==> config.mk <==
export PLATFORM = ihp-sg13g2
export DESIGN_NAME = hazard_scoreboard
export DESIGN_NICKNAME = d
export VERILOG_FILES = /design/src/rtl/hazard_scoreboard_pkg.sv /design/src/rtl/hazard_match.sv /design/src/rtl/hazard_scoreboard.sv
export SDC_FILE = /design/constraint.sdc
export NUM_CORES = 1
export LEC_CHECK = 0
export ABC_AREA = 1
export BUFFER_PORTS_ARGS = -buffer_cell sg13g2_buf_2
export CAP_MARGIN = 20
export CORE_UTILIZATION = 55
export DETAILED_ROUTE_END_ITERATION = 6
export PLACE_DENSITY = 0.8
export SYNTH_ARGS = -nofsm -noshare
export SYNTH_HDL_FRONTEND = slang
export SYNTH_SLANG_ARGS = --single-unit
==> constraint.sdc <==
create_clock -name clk -period 3.72 [get_ports clk]
set_clock_uncertainty 0.1 [all_clocks]
set_input_delay 0.744 -clock clk [delete_from_list [all_inputs] [get_ports clk]]
set_output_delay 0.744 -clock clk [all_outputs]
set_load 0.03 [all_outputs]
==> src/rtl/hazard_scoreboard_pkg.sv <==
// rtl/hazard_scoreboard_pkg.sv - shared pipeline types for the hazard scoreboard
package hazard_scoreboard_pkg;

  // Entries carry the widest supported register address; narrower RA_W is zero-extended.
  localparam int RA_MAX_W = 8;
  localparam int FWD_RF   = 0;

  typedef struct packed {
    logic                valid;
    logic [RA_MAX_W-1:0] rd;
    logic                reg_wr;
    logic                is_load;
  } sb_entry_t;

endpackage

==> src/rtl/hazard_match.sv <==
// rtl/hazard_match.sv - youngest-producer match, forward select and load-use for one source
module hazard_match
  import hazard_scoreboard_pkg::*;
#(
  parameter int NUM_STAGES = 3,
  parameter int RA_W       = 5,
  parameter int LOAD_LAT   = 1,
  parameter int SEL_W      = $clog2(NUM_STAGES + 1)
) (
  input  logic [RA_W-1:0]                rs_i,
  input  logic                           rs_used_i,
  input  sb_entry_t [NUM_STAGES-1:0]     sb_i,
  output logic [SEL_W-1:0]               fwd_sel_o,
  output logic                           load_use_o
);

  logic [RA_MAX_W-1:0] rs_ext;
  int                  hit_idx;
  logic                hit_load;

  assign rs_ext = RA_MAX_W'(rs_i);

  // Walk oldest to youngest so the youngest matching stage overrides.
  always_comb begin
    hit_idx  = 0;
    hit_load = 1'b0;
    for (int k = NUM_STAGES; k >= 1; k--) begin
      if (sb_i[k-1].valid && sb_i[k-1].reg_wr && (sb_i[k-1].rd == rs_ext) &&
          (rs_i != '0) && rs_used_i) begin
        hit_idx  = k;
        hit_load = sb_i[k-1].is_load;
      end
    end
  end

  always_comb begin
    fwd_sel_o  = SEL_W'(FWD_RF);
    load_use_o = 1'b0;
    if (hit_idx != 0) begin
      if (hit_load && (hit_idx <= LOAD_LAT)) begin
        load_use_o = 1'b1;
      end else begin
        fwd_sel_o = SEL_W'(hit_idx);
      end
    end
  end

endmodule

==> src/rtl/hazard_scoreboard.sv <==
// rtl/hazard_scoreboard.sv - pipeline hazard scoreboard: forwarding, load-use stall, flush
module hazard_scoreboard
  import hazard_scoreboard_pkg::*;
#(
  parameter int NUM_STAGES = 3,
  parameter int RA_W       = 5,
  parameter int LOAD_LAT   = 1,
  parameter int CNT_W      = 16,
  localparam int SEL_W     = $clog2(NUM_STAGES + 1)
) (
  input  logic             clk,
  input  logic             rst,
  input  logic             id_valid,
  input  logic [RA_W-1:0]  id_rs1,
  input  logic [RA_W-1:0]  id_rs2,
  input  logic             id_rs1_used,
  input  logic             id_rs2_used,
  input  logic [RA_W-1:0]  id_rd,
  input  logic             id_reg_wr,
  input  logic             id_is_load,
  input  logic             br_taken,
  input  logic             ext_stall,
  output logic             stall_d,
  output logic             flush_d,
  output logic [SEL_W-1:0] fwd_sel_a,
  output logic [SEL_W-1:0] fwd_sel_b,
  output logic [CNT_W-1:0] stall_cnt,
  output logic [CNT_W-1:0] flush_cnt
);

  sb_entry_t [NUM_STAGES-1:0] sb_q, sb_d;
  logic [CNT_W-1:0]           stall_cnt_q, stall_cnt_d;
  logic [CNT_W-1:0]           flush_cnt_q, flush_cnt_d;

  logic [SEL_W-1:0] sel_a, sel_b;
  logic             lu_a, lu_b;
  logic             flush_raw, lu_stall, issue;
  sb_entry_t        id_entry;

  hazard_match #(
    .NUM_STAGES(NUM_STAGES), .RA_W(RA_W), .LOAD_LAT(LOAD_LAT), .SEL_W(SEL_W)
  ) u_match_a (
    .rs_i(id_rs1), .rs_used_i(id_rs1_used), .sb_i(sb_q),
    .fwd_sel_o(sel_a), .load_use_o(lu_a)
  );

  hazard_match #(
    .NUM_STAGES(NUM_STAGES), .RA_W(RA_W), .LOAD_LAT(LOAD_LAT), .SEL_W(SEL_W)
  ) u_match_b (
    .rs_i(id_rs2), .rs_used_i(id_rs2_used), .sb_i(sb_q),
    .fwd_sel_o(sel_b), .load_use_o(lu_b)
  );

  // A taken branch kills the decode slot, which also cancels any load-use stall on it.
  always_comb begin
    flush_raw = br_taken & ~ext_stall;
    lu_stall  = (lu_a | lu_b) & id_valid & ~flush_raw;
    issue     = id_valid & ~lu_stall & ~flush_raw & ~ext_stall;

    id_entry         = '0;
    id_entry.valid   = 1'b1;
    id_entry.rd      = RA_MAX_W'(id_rd);
    id_entry.reg_wr  = id_reg_wr;
    id_entry.is_load = id_is_load;
  end

  always_comb begin
    stall_d   = 1'b0;
    flush_d   = 1'b0;
    fwd_sel_a = '0;
    fwd_sel_b = '0;
    if (!rst) begin
      stall_d   = lu_stall | ext_stall;
      flush_d   = flush_raw;
      fwd_sel_a = sel_a;
      fwd_sel_b = sel_b;
    end
  end

  always_comb begin
    sb_d        = sb_q;
    stall_cnt_d = stall_cnt_q;
    flush_cnt_d = flush_cnt_q;
    if (!ext_stall) begin
      sb_d[0] = issue ? id_entry : '0;
      for (int k = 1; k < NUM_STAGES; k++) begin
        sb_d[k] = sb_q[k-1];
      end
    end
    if (lu_stall && !ext_stall && (stall_cnt_q != '1)) begin
      stall_cnt_d = stall_cnt_q + CNT_W'(1);
    end
    if (flush_raw && (flush_cnt_q != '1)) begin
      flush_cnt_d = flush_cnt_q + CNT_W'(1);
    end
  end

  always_ff @(posedge clk) begin
    if (rst) begin
      sb_q        <= '0;
      stall_cnt_q <= '0;
      flush_cnt_q <= '0;
    end else begin
      sb_q        <= sb_d;
      stall_cnt_q <= stall_cnt_d;
      flush_cnt_q <= flush_cnt_d;
    end
  end

  assign stall_cnt = stall_cnt_q;
  assign flush_cnt = flush_cnt_q;

endmodule

==> ihp-sg13g2_excerpts/config.mk <==
# Some lines of ihp-sg13g2/config.mk
# The design's config.mk overrides what is set with ?=.
export DONT_USE_CELLS += \
sg13g2_lgcp_1 \
sg13g2_sighold \
sg13g2_slgcp_1 \
sg13g2_dfrbp_2
export IO_PLACER_V ?= Metal2
export IO_PLACER_H ?= Metal3
export CORE_MARGIN ?= 17.5
export PLACE_DENSITY ?= 0.65
export MIN_ROUTING_LAYER    ?= Metal2
export MAX_ROUTING_LAYER    ?= Metal5
==> ihp-sg13g2_excerpts/tech.lef <==
# Some lines of ihp-sg13g2/lef/sg13g2_tech.lef
LAYER Metal1
  TYPE ROUTING ;
  DIRECTION HORIZONTAL ;
  PITCH 0.42 ;
  WIDTH 0.16 ;
END Metal1
LAYER Metal2
  TYPE ROUTING ;
  DIRECTION VERTICAL ;
  PITCH 0.48 ;
  WIDTH 0.20 ;
END Metal2
LAYER Metal3
  TYPE ROUTING ;
  DIRECTION HORIZONTAL ;
  PITCH 0.42 ;
  WIDTH 0.20 ;
END Metal3
LAYER Metal4
  TYPE ROUTING ;
  DIRECTION VERTICAL ;
  PITCH 0.48 ;
  WIDTH 0.20 ;
END Metal4
LAYER Metal5
  TYPE ROUTING ;
  DIRECTION HORIZONTAL ;
  PITCH 0.42 ;
  WIDTH 0.20 ;
END Metal5
# Some lines of ihp-sg13g2/lef/sg13g2_stdcell.lef
SITE CoreSite
  CLASS CORE ;
  SIZE 0.48 BY 3.78 ;
END CoreSite
==> ihp-sg13g2_excerpts/setRC.tcl <==
# Some lines of ihp-sg13g2/setRC.tcl
# kohm/um and pF/um, for estimates until the routed wires are extracted.
set_layer_rc -layer Metal2 -resistance 2.53519E-03 -capacitance 1.69121E-04
set_layer_rc -layer Metal3 -resistance 1.54329E-03 -capacitance 1.82832E-04
set_layer_rc -layer Metal4 -resistance 6.31424E-04 -capacitance 1.66454E-04
set_layer_rc -layer Metal5 -resistance 6.84051E-04 -capacitance 8.57431E-05
set_wire_rc -signal -resistance 2.07259E-03 -capacitance 1.73072E-04
set_wire_rc -clock -resistance 2.48603E-03 -capacitance 1.44812E-04
==> ihp-sg13g2_excerpts/cells.lib <==
/* An excerpt, not the whole library; the values are those that the flow read. It holds, for a
   selection of cell families, the type with the most instances after synthesis of the first run. It
   also covers part of the worst setup path after layout of the first run. Delay tables are given
   for some arcs of that path. Everything else is left out. */
/* ihp-sg13g2/lib/sg13g2_stdcell_typ_1p20V_25C.lib */
library (sg13g2_stdcell_typ_1p20V_25C) {
  delay_model : table_lookup;
  capacitive_load_unit (1,pf);
  leakage_power_unit : "1pW";
  time_unit : "1ns";
  voltage_unit : "1V";
  input_threshold_pct_fall : 50;
  input_threshold_pct_rise : 50;
  nom_temperature : 25;
  nom_voltage : 1.2;
  output_threshold_pct_fall : 50;
  output_threshold_pct_rise : 50;
  slew_lower_threshold_pct_fall : 20;
  slew_lower_threshold_pct_rise : 20;
  slew_upper_threshold_pct_fall : 80;
  slew_upper_threshold_pct_rise : 80;
  operating_conditions (sg13g2_stdcell_typ_1p20V_25C) {
    process : 1;
    temperature : 25;
    voltage : 1.2;
  }
  lu_table_template (TIMING_DELAY_7x7ds1) {
    variable_1 : input_net_transition;
    variable_2 : total_output_net_capacitance;
  }
  cell (sg13g2_a21oi_1) {
    area : 9.072;
    cell_leakage_power : 114.477;
    pin (Y) {
      direction : "output";
      function : "!((A1*A2)+B1)";
      max_capacitance : 0.3;
    }
    pin (A1) {
      direction : "input";
      capacitance : 0.00301392;
      rise_capacitance : 0.00298592;
      fall_capacitance : 0.00304192;
    }
    pin (A2) {
      direction : "input";
      capacitance : 0.00304949;
      rise_capacitance : 0.00309582;
      fall_capacitance : 0.00300316;
    }
    pin (B1) {
      direction : "input";
      capacitance : 0.00287829;
      rise_capacitance : 0.0029488;
      fall_capacitance : 0.00280779;
    }
  }
  cell (sg13g2_buf_2) {
    area : 9.072;
    pin (X) {
      direction : "output";
      function : "A";
      max_capacitance : 0.6;
      timing () {
        related_pin : "A";
        timing_sense : positive_unate;
        timing_type : combinational;
        cell_fall (TIMING_DELAY_7x7ds1) {
          index_1 ("0.0186, 0.0966, 0.174, 0.3294, 0.6408, 1.263, 2.5074");
          index_2 ("0.001, 0.0468, 0.078, 0.1296, 0.216, 0.36, 0.6");
          values ( \
            "0.0610477, 0.122568, 0.157706, 0.215185, 0.311077, 0.470558, 0.736255", \
            "0.0973287, 0.160149, 0.195372, 0.252816, 0.348678, 0.508213, 0.773823", \
            "0.121182, 0.185907, 0.221283, 0.278717, 0.374545, 0.533945, 0.799671", \
            "0.154834, 0.224317, 0.259635, 0.317004, 0.4127, 0.572011, 0.837483", \
            "0.200369, 0.278554, 0.314848, 0.371552, 0.466412, 0.625818, 0.890958", \
            "0.25536, 0.348347, 0.386094, 0.442896, 0.537948, 0.696205, 0.961124", \
            "0.323575, 0.436744, 0.478766, 0.539276, 0.635419, 0.794093, 1.05872" \
          );
        }
      }
    }
    pin (A) {
      direction : "input";
      capacitance : 0.00261926;
      rise_capacitance : 0.002663;
      fall_capacitance : 0.00257552;
    }
  }
  cell (sg13g2_dfrbpq_1) {
    area : 48.9888;
    cell_leakage_power : 510.516;
    pin (Q) {
      direction : "output";
      function : "IQ";
      max_capacitance : 0.3;
    }
    pin (CLK) {
      direction : "input";
      capacitance : 0.00276968;
      rise_capacitance : 0.00296935;
      fall_capacitance : 0.00253673;
    }
    pin (D) {
      direction : "input";
      capacitance : 0.00141962;
      rise_capacitance : 0.00140953;
      fall_capacitance : 0.00142972;
    }
    pin (RESET_B) {
      direction : "input";
      capacitance : 0.00508666;
      rise_capacitance : 0.00509659;
      fall_capacitance : 0.00507838;
    }
    ff (IQ,IQN) {
      clear : "RESET_B'";
      clocked_on : "CLK";
      next_state : "D";
    }
  }
  cell (sg13g2_inv_1) {
    area : 5.4432;
    cell_leakage_power : 63.0032;
    pin (Y) {
      direction : "output";
      function : "!(A)";
      max_capacitance : 0.3;
    }
    pin (A) {
      direction : "input";
      capacitance : 0.00286745;
      rise_capacitance : 0.0029192;
      fall_capacitance : 0.00281571;
    }
  }
  cell (sg13g2_nand2_1) {
    area : 7.2576;
    cell_leakage_power : 81.2456;
    pin (Y) {
      direction : "output";
      function : "!(A*B)";
      max_capacitance : 0.3;
      timing () {
        related_pin : "A";
        timing_sense : negative_unate;
        timing_type : combinational;
        cell_rise (TIMING_DELAY_7x7ds1) {
          index_1 ("0.0186, 0.0966, 0.174, 0.3294, 0.6408, 1.263, 2.5074");
          index_2 ("0.001, 0.0234, 0.039, 0.0648, 0.108, 0.18, 0.3");
          values ( \
            "0.022718, 0.0868603, 0.130096, 0.20142, 0.320847, 0.520133, 0.85146", \
            "0.0437056, 0.129513, 0.174291, 0.246105, 0.365471, 0.565524, 0.89649", \
            "0.0541793, 0.163308, 0.213434, 0.287968, 0.407899, 0.606988, 0.938816", \
            "0.0673349, 0.215685, 0.278617, 0.36541, 0.493274, 0.695091, 1.0268", \
            "0.0822709, 0.29173, 0.37664, 0.49014, 0.644312, 0.865312, 1.20561", \
            "0.0964593, 0.388683, 0.511224, 0.665425, 0.871485, 1.1448, 1.53076", \
            "0.10454, 0.507495, 0.681373, 0.905076, 1.19194, 1.56387, 2.05647" \
          );
        }
      }
    }
    pin (A) {
      direction : "input";
      capacitance : 0.00288593;
      rise_capacitance : 0.00292764;
      fall_capacitance : 0.00284422;
    }
    pin (B) {
      direction : "input";
      capacitance : 0.00297812;
      rise_capacitance : 0.00309603;
      fall_capacitance : 0.0028602;
    }
  }
  cell (sg13g2_nor4_1) {
    area : 10.8864;
    pin (Y) {
      direction : "output";
      function : "!(A+B+C+D)";
      max_capacitance : 0.3;
      timing () {
        related_pin : "B";
        timing_sense : negative_unate;
        timing_type : combinational;
        cell_rise (TIMING_DELAY_7x7ds1) {
          index_1 ("0.0186, 0.0966, 0.174, 0.3294, 0.6408, 1.263, 2.5074");
          index_2 ("0.001, 0.0234, 0.039, 0.0648, 0.108, 0.18, 0.3");
          values ( \
            "0.110973, 0.377816, 0.561058, 0.863887, 1.37066, 2.21586, 3.62286", \
            "0.136035, 0.404107, 0.587948, 0.891238, 1.39861, 2.24406, 3.65119", \
            "0.152795, 0.425111, 0.609337, 0.912966, 1.42021, 2.26533, 3.6744", \
            "0.176436, 0.465207, 0.650311, 0.954239, 1.46609, 2.30749, 3.71512", \
            "0.20601, 0.536736, 0.730395, 1.03846, 1.54689, 2.39279, 3.80151", \
            "0.242056, 0.649116, 0.865109, 1.19216, 1.71385, 2.56176, 3.97013", \
            "0.303205, 0.820733, 1.07775, 1.44935, 2.01475, 2.89457, 4.31428" \
          );
        }
      }
    }
    pin (A) {
      direction : "input";
      capacitance : 0.00298675;
      rise_capacitance : 0.0029524;
      fall_capacitance : 0.00302109;
    }
    pin (B) {
      direction : "input";
      capacitance : 0.003003;
      rise_capacitance : 0.00299387;
      fall_capacitance : 0.00301212;
    }
    pin (C) {
      direction : "input";
      capacitance : 0.00297233;
      rise_capacitance : 0.00298617;
      fall_capacitance : 0.00295848;
    }
    pin (D) {
      direction : "input";
      capacitance : 0.00283259;
      rise_capacitance : 0.00292446;
      fall_capacitance : 0.00274073;
    }
  }
}
# Cells and area after synthesis of the first run, for the excerpt's cell types
# synth_cells_by_type
lib_cell	count	total_area_um2
dfrbpq_1	54	2645.4
nand2_1	41	297.6
inv_1	39	212.3
a21oi_1	36	326.6
nor4_1	10	108.9
buf_2	2	18.1
other types (23)	214	2222.2
total	396	5831.1

# Slew, load and delay along the final worst setup path of the first run
# Extracted parasitics: loads include the wires, and delays are computed at the effective capacitance, not at the whole load.
# layout_launch
kind	input to output
input_arrival_ns	0.7440
# layout_path_arcs
lib_cell	arc	edge_in_out	wire_delay_in_ns	input_transition_ns	load_pF	cell_delay_ns	t_out_ns
buf_2	A to X	fall to fall	0.0000	0.0001	0.0249	0.0842	0.8282
xor2_1	B to X	fall to fall	0.0002	0.0494	0.0073	0.1106	0.9389
nor4_1	B to Y	fall to rise	0.0001	0.0733	0.0163	0.3116	1.2506
nand3_1	C to Y	rise to fall	0.0002	0.3200	0.0088	0.1811	1.4319
nand2_1	A to Y	fall to rise	0.0001	0.1314	0.0050	0.0656	1.4976
nand2_1	A to Y	rise to fall	0.0000	0.0505	0.0142	0.0991	1.5967
a21oi_1	A1 to Y	fall to rise	0.0001	0.0985	0.0036	0.0888	1.6857
buf_2	A to X	rise to rise	0.0000	0.0654	0.0369	0.1334	1.8190
# layout_path_end
t_arrival_ns	1.8200
required_time_ns	2.8760
setup_slack_ns	1.0560

==> results.ini, run 1 <==
[route]
detail-route-antenna-nets = 0
drcViolationCount = 0
num_vias = 2900
post_drt_via_cell_ratio = 5.50
first_iter_violations = 290
aggregate_routed_wire_length_um = 10900
routed_wire_length_per_instance_um = 20.7
drt_pre_antenna_iters = 4

[worst_setup_path]
worstPathArrival_ps = 1820
r2r_setup_slack_ps = 1480
reg2regPathDepth = 14
critPathCaptureType = primary output
timing.rr.start = flush_cnt[1]
critical_path_required_ps = 2880
startpoint_class = input port
rr_endpoint = flush_cnt[7]
worst-setup-path-type = input port to primary output
crit_fanout = 5

[min_path]
worst_hold_path_type = register to register
timing.hold.worst_path_depth = 2
hold_path.startpoint = flush_cnt[3]
whs_endpoint = flush_cnt[3]

[sta]
fmaxAchievable_ghz = 0.375
totalNegativeSetupSlack_ps = 0
post-route-min-period_ps = 2660
hold-worst-slack_ps = 219
timing.final.max_slew_violations = 0
max-slew-margin-rel_pct = 87.2
layout_worst_path_cycle_share_pct = 71.6
grt_setup_unrepaired = false
final_hold_viol_count = 0
final-setup-viol-count = 0
timing_worst_slew_pin_value_ps = 320
drv_fanout = 0

[synth]
synth_top_cells_by_area = sg13g2_dfrbpq_1 45%, sg13g2_a21oi_1 5.6%, sg13g2_nand2_1 5.1%
synth_seq_area_share_pct = 45.4
netlist_instances = 396
synthesis.area_um2 = 5830
synthFlopType = sg13g2_dfrbpq_1
yosys.area.top_type = sg13g2_dfrbpq_1
synth_area_per_cell_um2 = 14.7
ys_types = 29
synth_seq_cells = 54
synthDominantCellAreaShare_pct = 45.4
synth_warnings = 1
cell_with_the_most_instances_after_synthesis = sg13g2_dfrbpq_1
synth_commonest_cells = 54 x sg13g2_dfrbpq_1, 41 x sg13g2_nand2_1, 39 x sg13g2_inv_1

[floorplanning]
ioPinCount = 62
chipHeight_um = 138
well_tap_cell_count = 0
core_area_um2 = 10000
initial_util_pct = 58.0
chipWidth_um = 138
total_number_of_placement_rows = 26
floorplan.die_area_um2 = 19000

[cells_and_area]
antennaDiodeCount = 0
nNetsFinal = 551
layout-drive-gt1-share_pct = 20.3
synthToLayoutAreaGrowth_pct = 18.7

[global_routing]
grtUsageTotal_pct = 7.97
grt_overflow_total = 0
grt_max_degree = 9
antenna_found_initial = 0
wire_length_of_the_first_global_routing_pass_um = 17500
first_global_vias = 2862

[place]
dpl.hpwl_um = 8860
place.port_buffers = 61
routabilityCongestion = 0.520

[cts]
clk_pin_slew_worst_paths_ps = 50
clock_tree.htree_level_count = 3
postCtsSetupRepairBufs = 0
cts_root_buf = sg13g2_buf_4
worstSkewPairLatency_ps = 240
cts_inserted_buffers = 9
cts_tree = done
cts-root-to-sink-buffers = 2
cts-hold-fix-buffers = 0
numClockSinks = 54
ctsResizeCount = 0

[power]
powerDensity_nw_per_um2 = 158
power.ir.vdd_worst_v = 0.00152
p_leak_nw = 223

[run]
max_cap_violations = 0

[run_status]
outcome = finished clean

[cell type report]
type,instances,area (um^2)
Sequential cell,54,2650
Clock buffer,9,131
Multi-Input combinational cell,285,2800
Timing Repair Buffer,82,706
Fill cell,513,3130
Inverter,41,238
Clock inverter,2,10.9
Tie cell,54,392
[cell families (layout without fill, tap and decap cells)]
logic type / count (synthesis) / count (layout) / share of synthesized area, %
compound gates: 70 / 70 / 11.7
xor+xnor: 35 / 35 / 8.71
buf+inv: 56 / 134 / 6.53
flops: 54 / 54 / 45.4
other cells: 1 / 54 / 0.124
simple gates: 180 / 180 / 27.6
[sequential cells by signal, summed over array words and instances, names as in the netlist]
signal	flops
flush_cnt	16
sb_q	22
stall_cnt	16
[layout by cell type (no fill, tap or decap), drive strengths merged]
| cell type | Yosys | layout |
|---|---|---|
| buf | 15 | 91 |
| dfrbpq | 54 | 54 |
| tiehi | 1 | 54 |
| nor2 | 52 | 52 |
| nand2 | 51 | 51 |
| inv | 41 | 43 |
| a21oi | 40 | 40 |
| nand3 | 29 | 29 |
| xnor2 | 18 | 18 |
| o21ai | 18 | 18 |
| xor2 | 17 | 17 |
| nor3 | 13 | 13 |
| a22oi | 11 | 11 |
| nor4 | 10 | 10 |
| nand2b | 8 | 8 |
| nand4 | 6 | 6 |
| and2 | 6 | 6 |
| nor2b | 4 | 4 |
| or4 | 1 | 1 |
| a221oi | 1 | 1 |
[worst max-delay path by stage]
stage               slack [ps]       from            to  cells after the start
global route               970  id_rs2[3]       stall_d                     10
floorplan                 1310  id_rs2[3]  fwd_sel_b[1]                      7
detailed placement        1100  id_rs2[0]       stall_d                      8
finish                    1060  id_rs2[4]       stall_d                      8
CTS                       1100  id_rs2[0]       stall_d                      8
global placement          1160  id_rs2[0]       stall_d                      8
[worst max-delay path, stage by stage]
cell	delay, ps
sg13g2_buf_2	80
sg13g2_xor2_1	110
sg13g2_nor4_1	310
sg13g2_nand3_1	180
sg13g2_nand2_1	70
sg13g2_nand2_1	100
sg13g2_a21oi_1	90
sg13g2_buf_2	130
[report_power, final]
part | switching (W) | internal, W
logic | 0.0000463 | 0.0000281
registers | 0.00000924 | 0.000797
clock network | 0.000124 | 0.0000910
[stage by stage]
step	area (um^2)	total power, W	utilization, %	std cells	setup WS, ps
6_report	6920	0.00110	68.9	527	1060
5_1_grt	6920	0.00113	68.9	527	965
4_1_cts	6920	0.00110	68.9	527	1100
3_5_place_dp	6780	0.000890	67.5	516	1100
3_3_place_gp	6780	0.000888	67.5	516	1160
2_1_floorplan	6220	0.000862	-	449	1310
[metal layers]
layer | vias up | wire [um] | global-route usage (%)
Metal1 | 1563 | - | -
Metal2 | 1272 | 5820 | 20.9
Metal3 | 65 | 4830 | 12.0
Metal4 | 0 | 270 | 0
Metal5 | - | 0 | 0
No activity file was read; power rests on OpenSTA's default activity.
==> run 2: changes to the inputs <==
ABC_AREA = 0   (was 1)
clock period = 2.7 ns   (was 3.72 ns; I/O delays follow)
==> run 2 against run 1 <==
- clock-buffer cell count is the same
- cell count down 4.7%
- clock power up 37%
- design area about the same
- register-to-register slack worse by 520 ps
==> results.ini, run 2 <==
[sta]
final_hold_viol_count = 0  ; unchanged
timing.final.max_slew_violations = 0  ; unchanged
fmaxAchievable_ghz = 0.459
layout_worst_path_cycle_share_pct = 80.6
max-slew-margin-rel_pct = 83.2  ; was 87.2%
grt_setup_unrepaired = false  ; unchanged
setup_slack_ps = 522  ; was 1060 ps
totalNegativeSetupSlack_ps = 0  ; unchanged
timing_worst_slew_pin_value_ps = 421  ; was 320 ps
final-setup-viol-count = 0  ; unchanged
drv_fanout = 0  ; unchanged
post-route-min-period_ps = 2180

[power]
seq_power_share_pct = 74.2  ; was 73.6%
powerDensity_nw_per_um2 = 213  ; was 158 nW/um^2
total_switching_power_w = 0.000227  ; was 0.000179 W
power.share.switching_pct = 15.4  ; was 16.4%
power.ir.vdd_worst_v = 0.00473  ; was 0.00152 V
p_comb_share_pct = 5.7  ; was 6.8%
internal-power_w = 0.00124  ; was 0.000916 W
total_power_w = 0.00147  ; was 0.00110 W
clock_power_share_pct = 20.1  ; was 19.6%
p_leak_nw = 229  ; was 223 nW

[cells_and_area]
finalCoreUtilization_pct = 68.5  ; was 68.9%
final.fill_count = 496  ; was 513
antennaDiodeCount = 0  ; unchanged
final_common_cell = sg13g2_buf_2  ; unchanged
nNetsFinal = 526  ; was 551
layout.cell_area.non_filler_um2 = 6920  ; about the same
layout-drive-gt1-share_pct = 15.1  ; was 20.3%
synthToLayoutAreaGrowth_pct = 18.6  ; was 18.7%
final_cell_mix = 61 x sg13g2_buf_2, 54 x sg13g2_dfrbpq_1, 54 x sg13g2_tiehi, 35 x sg13g2_nand2_1, 28 x sg13g2_a21oi_1  ; was 61 x sg13g2_buf_2, 54 x sg13g2_dfrbpq_1, 54 x sg13g2_tiehi, 41 x sg13g2_inv_1, 41 x sg13g2_nand2_1
largest_register_ffs = 22  ; unchanged
max_flop_register = sb_q  ; unchanged

[worst_setup_path]
worstPathArrival_ps = 1540  ; was 1820 ps
startpoint_class = input port  ; unchanged
worst-setup-path-type = input port to primary output  ; unchanged
crit_fanout = 4  ; was 5
critical_path_required_ps = 2060  ; was 2880 ps
critPathCaptureType = primary output  ; unchanged

[route]
drcViolationCount = 0  ; unchanged
drt_pre_antenna_iters = 4  ; unchanged
aggregate_routed_wire_length_um = 10900  ; about the same
post_drt_via_cell_ratio = 5.64  ; was 5.50
num_vias = 2833  ; was 2900
routed_wire_length_per_instance_um = 21.7  ; was 20.7 um
first_iter_violations = 198  ; was 290
detail-route-antenna-nets = 0  ; unchanged

[run_status]
outcome = finished clean  ; unchanged

[cts]
postCtsSetupRepairBufs = 0  ; unchanged
clk_pin_slew_worst_paths_ps = 50  ; about the same
numClockSinks = 54  ; unchanged
clock_tree.htree_level_count = 3  ; unchanged
worstSkewPairLatency_ps = 230  ; was 240 ps
cts_root_buf = sg13g2_buf_4  ; unchanged
cts-root-to-sink-buffers = 2  ; unchanged
cts-hold-fix-buffers = 0  ; unchanged
ctsResizeCount = 0  ; unchanged
cts_tree = done  ; unchanged
cts_inserted_buffers = 9  ; unchanged

[global_routing]
antenna_found_initial = 0  ; unchanged
grt_use_metal4_pct = 0.195  ; was 0%
grtUsageTotal_pct = 8.06  ; was 7.97%
first_global_vias = 2939  ; was 2862
busiest_layer = Metal2  ; unchanged
grt.metal2_usage_pct = 19.9  ; was 20.9%
wire_length_of_the_first_global_routing_pass_um = 18000  ; was 17500 um
grt_max_degree = 9  ; unchanged
grt.metal3_usage_pct = 13.0  ; was 12.0%
grt_overflow_total = 0  ; unchanged

[place]
place.port_buffers = 61  ; unchanged
post-place-ws_ps = 543  ; was 1100 ps
placedInstanceArea_um2 = 6770  ; was 6780 um^2
dpl.hpwl_um = 8750  ; was 8860 um
routabilityCongestion = 0.529  ; was 0.520

[floorplanning]
total_number_of_placement_rows = 26  ; unchanged
chipWidth_um = 138  ; about the same
chipHeight_um = 138  ; about the same
floorplan.die_area_um2 = 19000  ; about the same
core_area_um2 = 10100  ; was 10000 um^2
well_tap_cell_count = 0  ; unchanged
initial_util_pct = 57.8  ; was 58.0%
ioPinCount = 62  ; unchanged

[synth]
synth_seq_cells = 54  ; unchanged
synthesis.area_um2 = 5830  ; about the same
synth_warnings = 1  ; unchanged
cell_with_the_most_instances_after_synthesis = sg13g2_dfrbpq_1  ; unchanged
synth_commonest_cells = 54 x sg13g2_dfrbpq_1, 35 x sg13g2_nand2_1, 28 x sg13g2_a21oi_1  ; was 54 x sg13g2_dfrbpq_1, 41 x sg13g2_nand2_1, 39 x sg13g2_inv_1
synthFlopType = sg13g2_dfrbpq_1  ; unchanged
yosys.area.top_type = sg13g2_dfrbpq_1  ; unchanged
synth_top_cells_by_area = sg13g2_dfrbpq_1 45%, sg13g2_xnor2_1 6.0%, sg13g2_nand2_1 4.4%  ; was sg13g2_dfrbpq_1 45%, sg13g2_a21oi_1 5.6%, sg13g2_nand2_1 5.1%
synthDominantCellAreaShare_pct = 45.4  ; about the same
ys_types = 32  ; was 29
synth_area_per_cell_um2 = 15.6  ; was 14.7 um^2
synth_seq_area_share_pct = 45.4  ; about the same
netlist_instances = 375  ; was 396

[run]
max_cap_violations = 0  ; unchanged

[min_path]
worst_hold_path_type = register to register  ; unchanged

## run 2: metrics by stage
step | hold slack, ps | instances
floorplan | 173 | 428
global placement | 189 | 491
detailed placement | 205 | 491
CTS | 219 | 502
global route | 241 | 502
finish | 219 | 502
## run 2: final timing paths
path         startpoint  cells after the start  slack (ps)           end
max           id_rs2[4]                      7         520  fwd_sel_b[0]
min             sb_q[0]                      2         220       sb_q[0]
max reg2reg     sb_q[2]                      8         960  stall_cnt[7]
min reg2reg     sb_q[0]                      2         220       sb_q[0]
## run 2: power groups by stage
stage	clock network (W)	registers (W)	logic [W]
3_3_place_gp	0	0.00111	0.0000805
2_1_floorplan	0	0.00111	0.0000506
6_report	0.000295	0.00109	0.0000845
4_1_cts	0.000308	0.00109	0.0000830
5_1_grt	0.000338	0.00109	0.0000949
3_5_place_dp	0	0.00111	0.0000827
## run 2: cell type report
class                      count  area (um^2)  share of cell area, %
inverter                      25          136                   1.97
tie                           54          392                   5.67
timing repair buffer          78          677                   9.78
clock inverter                 2         10.9                  0.157
sequential                    54         2650                   38.2
clock buffer                   9          131                   1.89
multi-input combinational    280         2920                   42.3
## run 2: worst max-delay path: stages
cell,delay (ps)
sg13g2_buf_2,80
sg13g2_xor2_1,110
sg13g2_or4_1,220
sg13g2_nor4_1,230
sg13g2_nand2_1,120
sg13g2_a21oi_1,90
sg13g2_buf_2,140
## run 2: cells by family after synthesis
family                    Yosys count  synth area share [%]
muxes                               8                  2.49
DFF                                54                  45.4
xor gates and xnor gates           36                  8.96
and+or+nand+nor                   179                  29.4
other                               1                 0.124
buffers and inverters              40                  4.39
AOI/OAI and AO/OA                  57                  9.27
## run 2: layer usage
layer | up-vias | wire, um
Metal1 | 1531 | -
Metal5 | - | 0
Metal3 | 67 | 4970
Metal4 | 0 | 353
Metal2 | 1235 | 5560
